[config.mk]
export PLATFORM = asap7
export DESIGN_NAME = vopp_measure_flat
export DESIGN_NICKNAME = d
export VERILOG_FILES = /design/src/rtl/vopp_measure_if.sv /design/src/rtl/vopp_measure.sv /design/src/flat_wrapper.sv
export SDC_FILE = /design/constraint.sdc
export NUM_CORES = 1
export LEC_CHECK = 0
export BUFFER_PORTS_ARGS = -buffer_cell BUFx2_ASAP7_75t_R
export CORE_UTILIZATION = 50
export CORNER = BC
export DETAILED_ROUTE_END_ITERATION = 7
export PLACE_DENSITY_LB_ADDON = 0.2
export SYNTH_ARGS = -nofsm -noshare
export SYNTH_HDL_FRONTEND = slang
export SYNTH_SLANG_ARGS = --single-unit
export TNS_END_PERCENT = 50
[constraint.sdc]
# times in ps, capacitances in fF
create_clock -name clk_AD -period 850 [get_ports clk_AD]
set_input_delay 85 -clock clk_AD [delete_from_list [all_inputs] [get_ports clk_AD]]
set_output_delay 85 -clock clk_AD [all_outputs]
set_load 0.5 [all_outputs]
[src/rtl/vopp_measure_if.sv]
// ----------------------------------------------------------------------------
// vopp_measure_if
// Sample-path and display-side signal bundle for the peak-to-peak measurement
// stage.
//   master : sample source / display consumer (drives data_in, data_valid, hold)
//   slave  : vopp_measure (drives the digits, max/min codes and update pulse)
// Signals:
//   data_in    [7:0]  unsigned ADC code
//   data_valid        data_in holds a valid sample this cycle
//   hold              freeze the displayed outputs
//   vopp_num_h [3:0]  BCD volts digit
//   vopp_num_d [3:0]  BCD 0.1 V digit
//   vopp_num_u [3:0]  BCD 0.01 V digit
//   vopp_max   [7:0]  max code of the last completed window
//   vopp_min   [7:0]  min code of the last completed window
//   vopp_valid        one-cycle pulse when the outputs update
// ----------------------------------------------------------------------------
interface vopp_measure_if;
    logic [7:0] data_in;
    logic       data_valid;
    logic       hold;
    logic [3:0] vopp_num_h;
    logic [3:0] vopp_num_d;
    logic [3:0] vopp_num_u;
    logic [7:0] vopp_max;
    logic [7:0] vopp_min;
    logic       vopp_valid;

    modport master (
        output data_in, data_valid, hold,
        input  vopp_num_h, vopp_num_d, vopp_num_u, vopp_max, vopp_min, vopp_valid
    );

    modport slave (
        input  data_in, data_valid, hold,
        output vopp_num_h, vopp_num_d, vopp_num_u, vopp_max, vopp_min, vopp_valid
    );
endinterface

[src/rtl/vopp_measure.sv]
// ----------------------------------------------------------------------------
// vopp_measure
// Peak-to-peak voltage measurement. Tracks the min/max ADC code over a fixed
// window of WIN_LEN clk_AD cycles, scales the span to 10 mV units
// (span * FULL_SCALE / 255, rounded) with a bit-serial restoring divider, then
// converts the quotient to three BCD digits with a bit-serial double-dabble.
// Outputs refresh exactly 29 edges after each window's latch edge unless hold
// is high on the update edge, in which case that result is dropped.
// Ports:
//   clk_AD : ADC sample clock, the only clock
//   rst    : synchronous, active-high reset
//   bus    : vopp_measure_if.slave (samples in, digits/max/min/valid out)
// ----------------------------------------------------------------------------
// state  | meaning
// S_IDLE | waiting for the latch edge at the end of a window
// S_DIV  | 18 edges: restoring divide of span*FULL_SCALE+127 by 255
// S_BCD  | 10 edges: shift-add-3 conversion of the 10-bit quotient
// S_UPD  | 1 edge: load outputs and pulse vopp_valid unless hold is set
// ----------------------------------------------------------------------------
module vopp_measure #(
    parameter int unsigned WIN_LEN    = 100000,
    parameter int unsigned FULL_SCALE = 500
) (
    input  logic          clk_AD,
    input  logic          rst,
    vopp_measure_if.slave bus
);

    typedef enum logic [1:0] {
        S_IDLE,
        S_DIV,
        S_BCD,
        S_UPD
    } state_t;

    state_t      state;
    logic [23:0] win_cnt;
    logic [7:0]  run_max;
    logic [7:0]  run_min;
    logic        any_smp;

    logic [7:0]  cap_max;
    logic [7:0]  cap_min;
    logic [4:0]  step_cnt;
    logic [17:0] dvd;
    logic [7:0]  rem;
    logic [8:0]  quot;
    logic [9:0]  bin;
    logic [11:0] bcd;

    logic [3:0]  num_h_q;
    logic [3:0]  num_d_q;
    logic [3:0]  num_u_q;
    logic [7:0]  max_q;
    logic [7:0]  min_q;
    logic        valid_q;

    logic        last_cyc;
    logic [7:0]  acc_max;
    logic [7:0]  acc_min;
    logic        acc_any;
    logic [7:0]  acc_diff;
    logic [17:0] dvd_init;
    logic [8:0]  rem_sh;
    logic        q_bit;
    logic [7:0]  rem_nx;
    logic [11:0] bcd_adj;
    logic [11:0] bcd_nx;

    assign last_cyc = (win_cnt == 24'(WIN_LEN - 1));

    // Running extremes including the current cycle's sample, so a sample on
    // the last cycle of a window is part of what gets captured at the latch.
    always_comb begin
        acc_max = run_max;
        acc_min = run_min;
        acc_any = any_smp;
        if (bus.data_valid) begin
            if (bus.data_in > run_max) acc_max = bus.data_in;
            if (bus.data_in < run_min) acc_min = bus.data_in;
            acc_any = 1'b1;
        end
    end

    assign acc_diff = acc_any ? (acc_max - acc_min) : 8'd0;

    // +127 gives round-to-nearest of span*FULL_SCALE/255; max value
    // 255*999+127 still fits 18 bits.
    assign dvd_init = 18'(acc_diff) * 18'(FULL_SCALE) + 18'd127;

    // Partial remainder is always < 255, so the shifted value fits 9 bits.
    assign rem_sh = {rem, dvd[17]};
    assign q_bit  = (rem_sh >= 9'd255);
    assign rem_nx = q_bit ? 8'(rem_sh - 9'd255) : rem_sh[7:0];

    always_comb begin
        bcd_adj = bcd;
        for (int i = 0; i < 3; i++) begin
            if (bcd_adj[4*i +: 4] >= 4'd5) bcd_adj[4*i +: 4] = bcd_adj[4*i +: 4] + 4'd3;
        end
        // q <= 999 keeps the top bit clear, so dropping it loses nothing.
        bcd_nx = 12'({bcd_adj, bin[9]});
    end

    always_ff @(posedge clk_AD) begin
        if (rst) begin
            state    <= S_IDLE;
            win_cnt  <= 24'd0;
            run_max  <= 8'h00;
            run_min  <= 8'hFF;
            any_smp  <= 1'b0;
            cap_max  <= 8'h00;
            cap_min  <= 8'h00;
            step_cnt <= 5'd0;
            dvd      <= 18'd0;
            rem      <= 8'd0;
            quot     <= 9'd0;
            bin      <= 10'd0;
            bcd      <= 12'd0;
            num_h_q  <= 4'd0;
            num_d_q  <= 4'd0;
            num_u_q  <= 4'd0;
            max_q    <= 8'h00;
            min_q    <= 8'h00;
            valid_q  <= 1'b0;
        end else begin
            valid_q <= 1'b0;

            if (last_cyc) begin
                win_cnt <= 24'd0;
                run_max <= 8'h00;
                run_min <= 8'hFF;
                any_smp <= 1'b0;
            end else begin
                win_cnt <= win_cnt + 24'd1;
                run_max <= acc_max;
                run_min <= acc_min;
                any_smp <= acc_any;
            end

            case (state)
                S_IDLE: begin
                    if (last_cyc) begin
                        cap_max  <= acc_any ? acc_max : 8'h00;
                        cap_min  <= acc_any ? acc_min : 8'h00;
                        dvd      <= dvd_init;
                        rem      <= 8'd0;
                        quot     <= 9'd0;
                        step_cnt <= 5'd17;
                        state    <= S_DIV;
                    end
                end
                S_DIV: begin
                    dvd  <= {dvd[16:0], 1'b0};
                    rem  <= rem_nx;
                    quot <= {quot[7:0], q_bit};
                    if (step_cnt == 5'd0) begin
                        bin      <= {quot, q_bit};
                        bcd      <= 12'd0;
                        step_cnt <= 5'd9;
                        state    <= S_BCD;
                    end else begin
                        step_cnt <= step_cnt - 5'd1;
                    end
                end
                S_BCD: begin
                    bcd <= bcd_nx;
                    bin <= {bin[8:0], 1'b0};
                    if (step_cnt == 5'd0) begin
                        state <= S_UPD;
                    end else begin
                        step_cnt <= step_cnt - 5'd1;
                    end
                end
                S_UPD: begin
                    if (!bus.hold) begin
                        num_h_q <= bcd[11:8];
                        num_d_q <= bcd[7:4];
                        num_u_q <= bcd[3:0];
                        max_q   <= cap_max;
                        min_q   <= cap_min;
                        valid_q <= 1'b1;
                    end
                    state <= S_IDLE;
                end
                default: state <= S_IDLE;
            endcase
        end
    end

    assign bus.vopp_num_h = num_h_q;
    assign bus.vopp_num_d = num_d_q;
    assign bus.vopp_num_u = num_u_q;
    assign bus.vopp_max   = max_q;
    assign bus.vopp_min   = min_q;
    assign bus.vopp_valid = valid_q;

endmodule
[src/flat_wrapper.sv]
// flat-port wrapper written by rule: the top's interface ports become plain ports
module vopp_measure_flat 
#(
    parameter int unsigned WIN_LEN    = 100000,
    parameter int unsigned FULL_SCALE = 500
)
  (clk_AD, rst, bus_data_in, bus_data_valid, bus_hold, bus_vopp_num_h, bus_vopp_num_d, bus_vopp_num_u, bus_vopp_max, bus_vopp_min, bus_vopp_valid);
  vopp_measure_if bus_i ();
  input  logic clk_AD;
  input  logic rst;
  input wire logic [$bits(bus_i.data_in)-1:0] bus_data_in;
  input wire logic [$bits(bus_i.data_valid)-1:0] bus_data_valid;
  input wire logic [$bits(bus_i.hold)-1:0] bus_hold;
  output wire logic [$bits(bus_i.vopp_num_h)-1:0] bus_vopp_num_h;
  output wire logic [$bits(bus_i.vopp_num_d)-1:0] bus_vopp_num_d;
  output wire logic [$bits(bus_i.vopp_num_u)-1:0] bus_vopp_num_u;
  output wire logic [$bits(bus_i.vopp_max)-1:0] bus_vopp_max;
  output wire logic [$bits(bus_i.vopp_min)-1:0] bus_vopp_min;
  output wire logic [$bits(bus_i.vopp_valid)-1:0] bus_vopp_valid;
  assign bus_i.data_in = bus_data_in;
  assign bus_i.data_valid = bus_data_valid;
  assign bus_i.hold = bus_hold;
  assign bus_vopp_num_h = bus_i.vopp_num_h;
  assign bus_vopp_num_d = bus_i.vopp_num_d;
  assign bus_vopp_num_u = bus_i.vopp_num_u;
  assign bus_vopp_max = bus_i.vopp_max;
  assign bus_vopp_min = bus_i.vopp_min;
  assign bus_vopp_valid = bus_i.vopp_valid;
  vopp_measure #(.WIN_LEN(WIN_LEN), .FULL_SCALE(FULL_SCALE)) u_core (.clk_AD(clk_AD), .rst(rst), .bus(bus_i));
endmodule
[asap7_excerpts/config.mk]
# Some lines of asap7/config.mk
# The design's config.mk overrides what is set with ?=.
export DONT_USE_CELLS          = *x1p*_ASAP7* *xp*_ASAP7*
export DONT_USE_CELLS          += SDF* ICG*
export IO_PLACER_H             ?= M4
export IO_PLACER_V             ?= M5
export MIN_ROUTING_LAYER       ?= M2
export MIN_CLK_ROUTING_LAYER   ?= M4
export MAX_ROUTING_LAYER       ?= M7
[asap7_excerpts/tech.lef]
# Some lines of asap7/lef/asap7_tech_1x_201209.lef
LAYER M2
  TYPE ROUTING ;
  DIRECTION HORIZONTAL ;
  WIDTH 0.018 ;
  PITCH 0.045 0.036 ;
END M2
LAYER M3
  TYPE ROUTING ;
  DIRECTION VERTICAL ;
  PITCH 0.036 ;
  WIDTH 0.018 ;
END M3
LAYER M4
  TYPE ROUTING ;
  DIRECTION HORIZONTAL ;
  PITCH 0.048 ;
  WIDTH 0.024 ;
END M4
LAYER M5
  TYPE ROUTING ;
  DIRECTION VERTICAL ;
  PITCH 0.048 ;
  WIDTH 0.024 ;
END M5
LAYER M6
  TYPE ROUTING ;
  DIRECTION HORIZONTAL ;
  PITCH 0.064 ;
  WIDTH 0.032 ;
END M6
LAYER M7
  TYPE ROUTING ;
  DIRECTION VERTICAL ;
  PITCH 0.064 ;
  WIDTH 0.032 ;
  TYPE ROUTING ;
  DIRECTION VERTICAL ;
END M7
# Some lines of asap7/lef/asap7sc7p5t_28_R_1x_220121a.lef
SITE asap7sc7p5t
  CLASS CORE ;
  SIZE 0.054 BY 0.270 ;
END asap7sc7p5t
[asap7_excerpts/setRC.tcl]
# Some lines of asap7/setRC.tcl
# Resistance in kohm and capacitance in fF, per um of wire. Final timing uses extracted values instead.
set_layer_rc -layer M2 -resistance 4.62311E-02 -capacitance 1.84542E-01
set_layer_rc -layer M3 -resistance 3.63251E-02 -capacitance 1.53955E-01
set_layer_rc -layer M4 -resistance 2.03083E-02 -capacitance 1.89434E-01
set_layer_rc -layer M5 -resistance 1.93005E-02 -capacitance 1.71593E-01
set_layer_rc -layer M6 -resistance 1.18619E-02 -capacitance 1.76146E-01
set_layer_rc -layer M7 -resistance 1.25311E-02 -capacitance 1.47030E-01
set_wire_rc -signal -resistance 3.23151E-02 -capacitance 1.73323E-01
set_wire_rc -clock -resistance 5.13971E-02 -capacitance 1.44549E-01
[asap7_excerpts/cells.lib]
/* Excerpt of the cell library that the flow read, with its values unchanged. Cells: for some kinds
   of gate, the type with the most total area after synthesis of run 1. It also covers part of the
   worst setup path after layout of run 1. Delay tables are given for some arcs of that path. Of an
   arc's conditions, only those that set its delay on the path are kept. Units and nominal
   conditions, the same in each file, are given once. Other cells, attributes and tables are
   omitted. */
/* asap7/lib/NLDM/asap7sc7p5t_AO_RVT_FF_nldm_211120.lib.gz */
library (asap7sc7p5t_AO_RVT_FF_nldm_211120) {
  delay_model : table_lookup;
  capacitive_load_unit (1,ff);
  leakage_power_unit : "1pW";
  time_unit : "1ps";
  voltage_unit : "1V";
  input_threshold_pct_fall : 50;
  input_threshold_pct_rise : 50;
  nom_temperature : 0;
  nom_voltage : 0.77;
  output_threshold_pct_fall : 50;
  output_threshold_pct_rise : 50;
  slew_lower_threshold_pct_fall : 10;
  slew_lower_threshold_pct_rise : 10;
  slew_upper_threshold_pct_fall : 90;
  slew_upper_threshold_pct_rise : 90;
  operating_conditions (PVT_0P77V_0C) {
    process : 1;
    temperature : 0;
    voltage : 0.77;
  }
  lu_table_template (delay_template_7x7_x1) {
    variable_1 : input_net_transition;
    variable_2 : total_output_net_capacitance;
  }
  cell (AO22x1_ASAP7_75t_R) {
    area : 0.13122;
    pin (Y) {
      direction : output;
      function : "(A1 * A2) + (B1 * B2)";
      timing () {
        related_pin : "B2";
        timing_sense : positive_unate;
        timing_type : combinational;
        when : "(!A1 * A2 * B1)";
        cell_fall (delay_template_7x7_x1) {
          index_1 ("5, 10, 20, 40, 80, 160, 320");
          index_2 ("0.72, 1.44, 2.88, 5.76, 11.52, 23.04, 46.08");
          values ( \
            "17.1951, 19.5608, 23.5305, 30.638, 44.1526, 70.8264, 124.064", \
            "18.5216, 20.8743, 24.8632, 31.9688, 45.4801, 72.1594, 125.401", \
            "21.5681, 23.885, 27.8604, 34.9775, 48.4837, 75.165, 128.404", \
            "26.3802, 28.7921, 32.8667, 40.063, 53.5545, 80.1212, 133.43", \
            "33.0654, 35.5845, 39.7483, 47.0205, 60.6437, 87.3766, 140.602", \
            "42.4837, 45.2581, 49.6322, 56.9862, 70.6097, 97.4319, 150.876", \
            "56.1954, 59.3576, 64.1689, 71.8814, 85.7208, 112.404, 165.674" \
          );
        }
      }
    }
    pin (A1) {
      direction : input;
      capacitance : 0.415121;
    }
    pin (A2) {
      direction : input;
      capacitance : 0.451093;
    }
    pin (B1) {
      direction : input;
      capacitance : 0.439486;
    }
    pin (B2) {
      direction : input;
      capacitance : 0.466129;
    }
  }
}
/* asap7/lib/NLDM/asap7sc7p5t_SIMPLE_RVT_FF_nldm_211120.lib.gz */
library (asap7sc7p5t_SIMPLE_RVT_FF_nldm_250407) {
  lu_table_template (delay_template_7x7) {
    variable_1 : input_net_transition;
    variable_2 : total_output_net_capacitance;
  }
  cell (AND2x2_ASAP7_75t_R) {
    area : 0.08748;
    cell_leakage_power : 91.3895;
    leakage_power () {
      value : 91.3895;
    }
    pin (Y) {
      direction : output;
      function : "(A * B)";
    }
    pin (A) {
      direction : input;
      capacitance : 0.565527;
    }
    pin (B) {
      direction : input;
      capacitance : 0.577011;
    }
  }
  cell (NAND2x1_ASAP7_75t_R) {
    area : 0.08748;
    cell_leakage_power : 73.0228;
    leakage_power () {
      value : 73.0228;
    }
    pin (Y) {
      direction : output;
      function : "(!A) + (!B)";
    }
    pin (A) {
      direction : input;
      capacitance : 1.07898;
    }
    pin (B) {
      direction : input;
      capacitance : 1.08055;
    }
  }
  cell (OR4x1_ASAP7_75t_R) {
    area : 0.10206;
    pin (Y) {
      direction : output;
      function : "(A) + (B) + (C) + (D)";
      timing () {
        related_pin : "B";
        timing_sense : positive_unate;
        timing_type : combinational;
        cell_fall (delay_template_7x7) {
          index_1 ("5, 10, 20, 40, 80, 160, 320");
          index_2 ("0.72, 1.44, 2.88, 5.76, 11.52, 23.04, 46.08");
          values ( \
            "23.7375, 26.6206, 31.3224, 39.2383, 53.3601, 80.29, 133.599", \
            "24.6858, 27.5613, 32.2623, 40.1823, 54.3012, 81.2437, 134.549", \
            "26.8262, 29.6945, 34.3977, 42.3257, 56.4516, 83.3903, 136.705", \
            "30.6761, 33.656, 38.4304, 46.4657, 60.6175, 87.5741, 140.866", \
            "36.7553, 39.7957, 44.6894, 52.8877, 67.3359, 94.4555, 147.783", \
            "47.0093, 50.2154, 55.2873, 63.6032, 78.1147, 105.36, 159.013", \
            "63.9752, 67.4709, 72.9623, 81.5975, 96.3486, 123.581, 177.147" \
          );
        }
      }
    }
    pin (A) {
      direction : input;
      capacitance : 0.65693;
    }
    pin (B) {
      direction : input;
      capacitance : 0.613645;
    }
    pin (C) {
      direction : input;
      capacitance : 0.612334;
    }
    pin (D) {
      direction : input;
      capacitance : 0.630443;
    }
  }
}
/* asap7/lib/NLDM/asap7sc7p5t_SEQ_RVT_FF_nldm_220123.lib */
library (asap7sc7p5t_SEQ_RVT_FF_nldm_220123) {
  cell (DFFHQNx1_ASAP7_75t_R) {
    area : 0.2916;
    leakage_power () {
      value : 150.698;
    }
    pin (QN) {
      direction : output;
      function : "IQN";
    }
    pin (CLK) {
      direction : input;
      capacitance : 0.52201;
    }
    pin (D) {
      direction : input;
      capacitance : 0.62135;
    }
    ff (IQN,IQNN) {
      clocked_on : "CLK";
      next_state : "!D";
    }
  }
}
### After elaboration in Yosys (flattened, before gate mapping)

Index checks and enable logic that the tools add are counted.

* $add $sub $neg: 8
* $mul: 1
* magnitude comparators: 6
* equal/unequal tests: 8
* mux-type cells: 31
* bitwise operators: 2
* reductions and logical operators: 13

Operator list (count)
* $mux 8: 9
* $pmux 18 s2: 1
* $add 24x1->24 const B: 1
* $eq 24x17->1 const B: 1
* $pmux 12 s2: 1
* $pmux 10 s2: 1
* $add 17x7->18 const B: 1
* $mux 18: 1
* $pmux 9 s2: 1
* $pmux 8 s2: 1
* $mul 8x7->15 const B: 1
* $mux 5: 3
* $pmux 5 s3: 1
* $ge 4x3->1 const B: 3
* $mux 12: 1
* $mux 10: 1
* $ge 9x8->1 const B: 1
* $mux 9: 1
* $add 4x2->4 const B: 2
* $gt 8x8->1: 1
* $lt 8x8->1: 1
* $mux 4: 2
* $pmux 2 s4: 1
* $reduce_and 2->1: 4
* other kinds (18): 28

* bits in registers: 150
* input port bits: 12
* output and inout bits: 29
* logic and storage cells: 88

### Longest topological paths before layout

Gate-level depths: netlist of run 1.

* depth after elaboration: 9
* mapped depth: 31
* gate-level depth less buffers: 28

### Least setup slack after synthesis of run 1

Ideal clock, no wire load.

* path type: input port to flip-flop
* start: input bus_data_in[5]
* end: register u_core.dvd[15]
* setup time: 15.2 ps
* arrival: 858.9 ps
* required time: 834.8 ps
* path slack: -24.1 ps
* cell stages on the path: 31
* buffers on the path: 3
* cell sequence: BUFx3 XOR2x1 AND4x2 AO21x2 BUFx6f AO211x2 OA211x2 INVx1 FAx1 INVx1 OR3x1 AO21x1 BUFx2 INVx1 FAx1 OR3x1 AND2x2 XNOR2x2 XNOR2x2 FAx1 FAx1 MAJx2 INVx1 MAJx2 OR4x1 AO22x1 OA211x2 XNOR2x1 OA31x2 AND4x1 OA211x2

* longest elaborated chain between the ends: 9
* elaborated cells on any way between the ends: 12
* classes of those cells: add/sub (2); mul (1); order compare (2); mux (7)

RTL lines
* start, declared: RTL line flat_wrapper.sv:11 `input wire logic [$bits(bus_i.data_in)-1:0] bus_data_in;`
* $gt 8x8->1 / $lt 8x8->1 (equally long branches): RTL line vopp_measure.sv:79, vopp_measure.sv:80
* $mux 8 (on tied branches): RTL line vopp_measure.sv:79, vopp_measure.sv:80
* $mux 8: RTL line vopp_measure.sv:78 `if (bus.data_valid) begin`
* $sub 8x8->8 *: RTL line vopp_measure.sv:85 `assign acc_diff = acc_any ? (acc_max - acc_min) : 8'd0;`
* $mux 8 *: RTL line vopp_measure.sv:85
* $mul 8x7->15 *: RTL line vopp_measure.sv:89 `assign dvd_init = 18'(acc_diff) * 18'(FULL_SCALE) + 18'd127;`
* $add 17x7->18 *: RTL line vopp_measure.sv:89
* $mux 18 *: RTL line vopp_measure.sv:143 `if (last_cyc) begin`
* $pmux 18 s2 *: RTL line vopp_measure.sv:141 `case (state)`
* end signal, assigned: RTL line vopp_measure.sv:146 `dvd <= dvd_init;`
* end signal, assigned: RTL line vopp_measure.sv:154 `dvd <= {dvd[16:0], 1'b0};`
* end, declared: RTL line vopp_measure.sv:45 `logic [17:0] dvd;`

Mark *: on every way between the ends. The rest lies on a longest branch, timed or not. The select of a mux whose other input is x is not followed.
A chain may end at the register's enable or synchronous reset.

### Final worst setup path of run 1

* start: register u_core.run_max[6]
* end: register u_core.dvd[15]

* longest elaborated chain between the ends: 9

RTL lines
* start, declared: RTL line vopp_measure.sv:38 `logic [7:0] run_max;`
* start signal, assigned: RTL line vopp_measure.sv:136 `run_max <= acc_max;`
* $gt 8x8->1: RTL line vopp_measure.sv:79 `if (bus.data_in > run_max) acc_max = bus.data_in;`
* $mux 8: RTL line vopp_measure.sv:79
* $mux 8 *: RTL line vopp_measure.sv:78
* $sub 8x8->8 *: RTL line vopp_measure.sv:85
* $mux 8 *: RTL line vopp_measure.sv:85
* $mul 8x7->15 *: RTL line vopp_measure.sv:89
* $add 17x7->18 *: RTL line vopp_measure.sv:89
* $mux 18 *: RTL line vopp_measure.sv:143
* $pmux 18 s2 *: RTL line vopp_measure.sv:141

Marks and branches as above.

### Cells and area after synthesis of run 1, for the excerpt's cell types

Cells by type
* DFFHQNx1: count 150, area 43.740 um^2
* NAND2x1: count 89, area 7.786 um^2
* AND2x2: count 85, area 7.436 um^2
* AO22x1: count 10, area 1.312 um^2
* OR4x1: count 12, area 1.225 um^2
* types not in the excerpt (48): count 770, area 83.835 um^2
* total: count 1116, area 145.333 um^2

### Slew, load and delay along the final worst setup path of run 1

With extracted wires. A load is pins plus wire; the timer also models wire resistance, so a delay can differ from the table's value at that load.

* path type: flip-flop to flip-flop
* clock arrival at the launching flip-flop: 61.8 ps

Arcs
* DFFHQNx1: arc CLK->QN, edges rise->fall, input wire delay 0.0 ps, slew at the input 11.3 ps, load 5.20 fF, arc delay 50.3 ps
* OA211x2: arc C->Y, edges fall->fall, input wire delay 0.4 ps, slew at the input 37.3 ps, load 1.31 fF, arc delay 37.8 ps
* AOI21x1: arc B->Y, edges fall->rise, input wire delay 0.1 ps, slew at the input 10.9 ps, load 4.27 fF, arc delay 18.3 ps
* AND2x4: arc B->Y, edges rise->rise, input wire delay 0.7 ps, slew at the input 34.6 ps, load 8.06 fF, arc delay 24.4 ps
* AO211x2: arc A2->Y, edges rise->rise, input wire delay 0.8 ps, slew at the input 17.3 ps, load 2.43 fF, arc delay 24.4 ps
* OA211x2: arc B->Y, edges rise->rise, input wire delay 0.2 ps, slew at the input 12.7 ps, load 5.96 fF, arc delay 29.4 ps
* INVx2: arc A->Y, edges rise->fall, input wire delay 0.3 ps, slew at the input 23.8 ps, load 2.10 fF, arc delay 8.7 ps
* FAx1: arc A->CON, edges fall->rise, input wire delay 0.1 ps, slew at the input 10.9 ps, load 2.41 fF, arc delay 24.4 ps
* INVx1: arc A->Y, edges rise->fall, input wire delay 0.2 ps, slew at the input 42.6 ps, load 2.89 fF, arc delay 19.0 ps
* OR3x1: arc B->Y, edges fall->fall, input wire delay 0.1 ps, slew at the input 24.0 ps, load 1.80 fF, arc delay 26.8 ps
* AO21x1: arc A2->Y, edges fall->fall, input wire delay 0.1 ps, slew at the input 14.4 ps, load 3.39 fF, arc delay 23.1 ps
* INVx4: arc A->Y, edges fall->rise, input wire delay 0.3 ps, slew at the input 20.8 ps, load 5.16 fF, arc delay 10.7 ps
* [... 7 more ...]
* FAx1: arc A->SN, edges fall->rise, input wire delay 0.1 ps, slew at the input 45.2 ps, load 0.83 fF, arc delay 33.1 ps
* BUFx3: arc A->Y, edges rise->rise, input wire delay 0.1 ps, slew at the input 32.1 ps, load 3.34 fF, arc delay 20.1 ps
* MAJx2: arc B->Y, edges rise->rise, input wire delay 0.1 ps, slew at the input 10.7 ps, load 3.25 fF, arc delay 23.0 ps
* INVx2: arc A->Y, edges rise->fall, input wire delay 0.2 ps, slew at the input 15.3 ps, load 1.86 fF, arc delay 7.0 ps
* MAJx2: arc C->Y, edges fall->fall, input wire delay 0.1 ps, slew at the input 8.5 ps, load 0.82 fF, arc delay 19.3 ps
* OR4x1: arc B->Y, edges fall->fall, input wire delay 0.1 ps, slew at the input 8.3 ps, load 1.88 fF, arc delay 28.6 ps
* AO22x1: arc B2->Y, edges fall->fall, input wire delay 0.3 ps, slew at the input 16.6 ps, load 0.51 fF, arc delay 19.8 ps
* OA211x2: arc C->Y, edges fall->fall, input wire delay 0.1 ps, slew at the input 7.1 ps, load 1.79 fF, arc delay 28.4 ps
* XNOR2x1: arc B->Y, edges fall->rise, input wire delay 0.1 ps, slew at the input 12.1 ps, load 3.28 fF, arc delay 15.8 ps
* OA31x2: arc A3->Y, edges rise->rise, input wire delay 0.3 ps, slew at the input 28.4 ps, load 2.48 fF, arc delay 26.2 ps
* AND4x1: arc A->Y, edges rise->rise, input wire delay 0.1 ps, slew at the input 15.3 ps, load 0.71 fF, arc delay 21.5 ps
* OA211x2: arc A2->Y, edges rise->rise, input wire delay 0.1 ps, slew at the input 10.2 ps, load 0.71 fF, arc delay 18.7 ps

* arrival: 832.3 ps
* required time: 903.5 ps
* path slack: 71.2 ps

==> results of run 1 <==
[final cells by class]
| cell class | count | share of cell area |
|---|---|---|
| inverters | 101 | 0.0299 |
| repair buffers | 58 | 0.0292 |
| well taps | 124 | 0.0235 |
| flip-flops and latches | 150 | 0.284 |
| multi-input cells | 800 | 0.596 |
| clock inverters | 3 | 0.00170 |
| clock buffers | 26 | 0.0356 |
[power groups by stage]
| stage | sequential, mW | clock, mW | combinational [mW] |
|---|---|---|---|
| after floorplan | 0.283 | 0 | 1.15 |
| after global placement | 0.283 | 0 | 1.23 |
| after detailed placement | 0.283 | 0 | 1.24 |
| after CTS | 0.275 | 0.291 | 1.24 |
| after global routing | 0.275 | 0.298 | 1.29 |
| final | 0.275 | 0.288 | 1.24 |
[worst paths after layout]
path | startpoint | slack (ps) | endpoint
worst min-delay path | u_core.bin[4] | 40 | u_core.bin[4]
worst max register to register | u_core.run_max[6] | 71 | u_core.dvd[15]
worst min register to register | u_core.bin[4] | 40 | u_core.bin[4]
worst max-delay path | u_core.run_max[6] | 71 | u_core.dvd[15]
[stage by stage]
| step | cell area (sq um) | cells | power, mW | utilization | worst slack, ps |
|---|---|---|---|---|---|
| 6_report | 154 | 1262 | 1.80 | 0.541 | 71.2 |
| 5_1_grt | 154 | 1262 | 1.86 | 0.541 | 47.8 |
| 4_1_cts | 154 | 1262 | 1.81 | 0.541 | 73.2 |
| 3_5_place_dp | 148 | 1233 | 1.52 | 0.521 | 15.9 |
| 3_3_place_gp | 148 | 1233 | 1.52 | 0.521 | 27.5 |
| 2_1_floorplan | 146 | 1116 | 1.43 | - | 0.625 |
[state kept, by name, indices dropped and copies added (netlist names), 2 cells and up]
signal	count
u_core.bcd	12
u_core.step_cnt	5
u_core.cap_max	8
u_core.bus.vopp_min	8
u_core.bus.vopp_num_u	4
u_core.bus.vopp_max	8
u_core.cap_min	8
u_core.bus.vopp_num_d	4
u_core.state	2
u_core.rem	8
u_core.run_min	8
u_core.bin	10
u_core.quot	9
u_core.bus.vopp_num_h	4
u_core.win_cnt	24
u_core.dvd	18
u_core.run_max	8
[cells in the final DEF (no fill, tap or decap), types with 4 or more instances in the layout]
cell      count
XNOR2x1       8
BUFx3        18
NAND2x1      89
OA222x2       8
NAND3x1       6
INVx2         6
AND2x2       85
FAx1         17
MAJx2        13
OA21x2       44
BUFx2        41
OR4x1        12
OA211x2      61
XOR2x2       18
AOI221x1      8
AO221x1       6
XNOR2x2      30
OR2x2        17
DFFHQNx1    150
NOR2x1       42
AOI21x1      19
INVx1        93
OR3x1        53
AND3x1       46
AOI22x1       5
BUFx10       16
BUFx12        4
NOR3x1        4
AO32x1        4
OAI22x1      36
AO22x1       10
AO211x2      10
OA22x2        4
OA31x2        5
AO21x1       62
AOI211x1     20
AND4x1       17
OAI21x1      19
[metal layers]
| metal | vias up | GRT usage |
|---|---|---|
| M4 | 42 | 0.0168 |
| M2 | 5495 | 0.223 |
| M5 | 0 | 0.0178 |
| M1 | 3908 | - |
| M6 | 0 | 0 |
| M7 | - | 0 |
| M3 | 360 | 0.171 |
[cells by family after synthesis]
logic type | after synthesis | share of synthesized area
AO/OA/AOI/OAI | 331 | 0.291
XOR/XNOR | 59 | 0.0662
adder cells (fa/ha/maj) | 30 | 0.0356
buffers and inverters | 166 | 0.0672
flip-flops | 150 | 0.301
AND/OR/NAND/NOR | 380 | 0.239
==> results.toml, run 1 <==
[cells_and_area]
syn2layout_area_growth_pct = 5.99
layout-drive-gt1-share = 0.358
regArea_sq_um = 43.7
fill_cells = 1492
nets = 1157
multi_input_area_sq_um = 91.8
diodes = 0

[critical_path]
path_max_fanout = 8
worstPathArrival_ps = 832
cp_slowest_cell = "FAx1"
cp-start-kind = "flop"
cp-end-kind = "flop"
max_stage_delay_ps = 68
crit_required_ps = 904
worst-r2r-cell-count = 29
critPathTopFamily = "compound AO/OA/AOI/OAI gates"
path_depth = 29
path_class = "flop to flop"
crit_buf_inv = 5

[sta]
period_share = 0.916
timing_hold_violations_final = 0
setup_viol = 0
setup_tns_ps = 0
worst_pin_slew_ps = 201
fin_crit_ps = 779
clock_skew_ps = 4.99
clock.fmax_mhz = 1280
relSlewSlack = 0.372
rsz0062_at_grt = "no"
drv_slew = 0
hold-worst-slack_ps = 40.0

[die]
die_h_um = 19.0
initial_core_util = 0.510
die_area_sq_um = 363
die_x_um = 19.0
ios = 41
row_count = 62
fp.coreArea_sq_um = 285

[power_and_ir_drop]
swShare = 0.411
internal_power_mw = 1.06
pwr-share-seq = 0.153
leakagePower_nw = 103
switching_power_mw = 0.740
combPwrFrac = 0.687
power_density_nw_per_um2 = 11700
max-vdd-ir-drop_uv = 7420
pwr-share-clk = 0.160

[run_status]
outcome = "completed"

[global_route]
grt_overflow = 0
grt_start_max_net_pins = 75
track_usage = 0.0881
grt_pass1_vias = 8666
grt_pass1_wl_um = 4230

[run]
maxCapViolCount = 0

[clock_tree]
cts.repair.resized = 0
cts_buffers = 17
cts_max_path_buffers = 2
worstSkewPairLatency_ps = 63
cts-root-buf = "BUFx4"
clk_pin_slew_ps = 11
clock_sinks = 150
postCtsSetupRepairBufs = 0
hold_buffers = 0
cts_tree = "built"
cts_max_level = 4

[logic_synthesis]
syn_area_sq_um = 145
yosys.area.top_type = "DFFHQNx1"
ys_types = 53
yosysWarnings = 1
avgSynthCellArea_sq_um = 0.130
yosysMostFrequentCell = "DFFHQNx1"
synth_area_leaders = "DFFHQNx1 (30%), NAND2x1 (5.4%), AND2x2 (5.1%)"
syn_inst = 1116
synth-seq-cells = 150
synthArstFlopShare = 0
synth_common_cells = "DFFHQNx1 (150), INVx1 (98), NAND2x1 (89), AND2x2 (85), AO21x1 (63)"
synthesis.nets = 1145
synth.top_cell.area_share = 0.301
ys_seq_area_frac = 0.301
ys.flop_type = "DFFHQNx1"

[placement]
dp_hpwl_um = 1920
port_buffers = 40
gp_congestion = 0.554

[detailed_routing]
drt_iter0_drc = 279
drc = 0
wl_per_cell_um = 2.09
dr.pass1.iters = 4
final_antenna_net_count = 0
via_per_inst = 7.77
highest_layer = "M5"
routed-wl-m3_um = 1300
wl_m2_um = 1140
wirelength_um = 2640
dr_wl_m4_um = 159
routed-via-count = 9805

[hold_path]
whs_path_depth = 1
hold_path.class = "flop to flop"
No activity file was read; power rests on OpenSTA's default activity.
==> inputs of run 2 (changes only) <==
- CORE_UTILIZATION: 50 -> 35
==> run 2 against run 1 <==
  * Die area is 38% higher
  * Critical path depth unchanged
  * Sequential power hardly changed
  * Sequential cell count is the same
  * Clock power up 6%
  * Critical endpoint unchanged
  * Critical path type unchanged
  * Via count rose by 1.3%
  * Setup slack got worse by 9.4 ps
==> results.toml, run 2 (synthesized netlist as in run 1, its figures left out) <==
[run_status]
outcome = "completed"

[sta]
rsz0062_at_grt = "no"
setup_tns_ps = 0
worst_pin_slew_ps = 234
setup_viol = 0
clock.fmax_mhz = 1270
drv_slew = 0
fin_crit_ps = 788
timing_hold_violations_final = 0
clock_skew_ps = 4.44
relSlewSlack = 0.269
period_share = 0.927

[critical_path]
r2r_end = "u_core.dvd[15]"
r2r_slack_ps = 62
cp-start-kind = "flop"
reg2reg_from = "u_core.run_max[7]"
critPathTopFamily = "adder cells"
path_max_fanout = 11
max_stage_delay_ps = 68
crit_buf_inv = 5
worstPathArrival_ps = 842
cp-end-kind = "flop"
worst-r2r-cell-count = 29
cp_slowest_cell = "FAx1"
crit_top_cell = "FAx1"
path_class = "flop to flop"
crit_required_ps = 904

[cells_and_area]
regMostFlops = "u_core.win_cnt"
postLayoutCoreUtil = 0.380
layout-drive-gt1-share = 0.362
diodes = 0
final_common_cell = "DFFHQNx1"
final_cell_mix = "DFFHQNx1 (150), INVx1 (92), NAND2x1 (89)"
reg_top3 = "u_core.win_cnt: 24 flops, u_core.dvd: 18 flops, u_core.bcd: 12 flops"
syn2layout_area_growth_pct = 7.51
largest_register_ffs = 24
nets = 1159

[power_and_ir_drop]
pwr-share-seq = 0.151
leakagePower_nw = 103
power_density_nw_per_um2 = 11600
pwr-share-clk = 0.167
max-vdd-ir-drop_uv = 5730
internal_power_mw = 1.06
combPwrFrac = 0.682
swShare = 0.420
switching_power_mw = 0.763

[die]
die_h_um = 22.4
row_count = 75
ios = 41
die_x_um = 22.4
fp.coreArea_sq_um = 411
initial_core_util = 0.353
die_area_sq_um = 501

[detailed_routing]
via_per_inst = 7.69
wirelength_um = 2910
drc = 0
wl_per_cell_um = 2.25
drt_iter0_drc = 282
routed-via-count = 9937
final_antenna_net_count = 0
dr.pass1.iters = 3

[run]
maxCapViolCount = 0

[clock_tree]
cts_tree = "built"
cts-root-buf = "BUFx4"
postCtsSetupRepairBufs = 0
worstSkewPairLatency_ps = 63
clk_pin_slew_ps = 13
cts.repair.resized = 0
cts_buffers = 17
cts_max_level = 4
hold_buffers = 0
clock_sinks = 150
cts_max_path_buffers = 2

[hold_path]
hold_path_end = "u_core.bin[3]"
whs_path_depth = 1
hold_path.startpoint = "u_core.bin[3]"
hold_path.class = "flop to flop"

[placement]
port_buffers = 40
dp_hpwl_um = 2120
gp_congestion = 0.567

[global_route]
grt_start_max_net_pins = 82
track_usage = 0.0695
grt_pass1_vias = 9018
grt_overflow = 0
grt_pass1_wl_um = 4590
## run 2: layout make-up
cell class              instances  area [sq um]
clock buffers                  23          5.06
clock inverters                 9          1.94
fillers                      1941           255
inverters                     101          4.62
multi-input cells             800          91.9
flip-flops and latches        150          43.7
well taps                     150          4.37
repair buffers                 60          4.67
## run 2: worst max path at each step
stage / depth (start not counted) / to / start
finish: 29 / u_core.dvd[15] / u_core.run_max[7]
global route: 29 / u_core.dvd[15] / u_core.run_max[7]
CTS: 29 / u_core.dvd[15] / u_core.run_max[7]
detailed placement: 30 / u_core.dvd[15] / bus_data_in[4]
global placement: 30 / u_core.dvd[15] / bus_data_in[4]
floorplan: 28 / u_core.dvd[15] / bus_data_in[6]
## run 2: power by group through the flow
stage          registers (mW)  logic [mW]  clock network, mW
2_1_floorplan           0.283        1.15                  0
3_3_place_gp            0.284        1.24                  0
3_5_place_dp            0.283        1.25                  0
4_1_cts                 0.275        1.25              0.307
5_1_grt                 0.275        1.30              0.316
6_report                0.275        1.24              0.304
## run 2: worst reg2reg max path, delay by kind of cell (launching register included)
kind | cells | stage delay [ps]
AND/OR/NAND/NOR | 6 | 163
AO/OA/AOI/OAI | 8 | 206
flip-flops | 1 | 55
buffers and inverters | 5 | 66
XOR/XNOR | 4 | 84
adder cells (fa/ha/maj) | 6 | 206
## run 2: metal layers
| layer | share of wire | vias up | GRT usage | wire length (um) |
|---|---|---|---|---|
| M1 | - | 3918 | - | - |
| M2 | 0.44 | 5618 | 0.169 | 1270 |
| M3 | 0.50 | 338 | 0.140 | 1450 |
| M4 | 0.047 | 63 | 0.0153 | 137 |
| M5 | 0.018 | 0 | 0.0144 | 53 |
| M6 | 0 | 0 | 0 | 0 |
| M7 | 0 | - | 0 | 0 |
## run 2: stage by stage
step                      cell area, sq um  instances  hold WS [ps]  setup WS [ps]  power (mW)
after CTS                              156       1293          40.0           65.1        1.83
final                                  156       1293          40.0           61.8        1.82
after global routing                   156       1293          40.3           33.7        1.89
after global placement                 149       1261          39.3           17.8        1.53
after detailed placement               149       1261          39.4           9.11        1.53
after floorplan                        146       1116          38.2          0.625        1.43
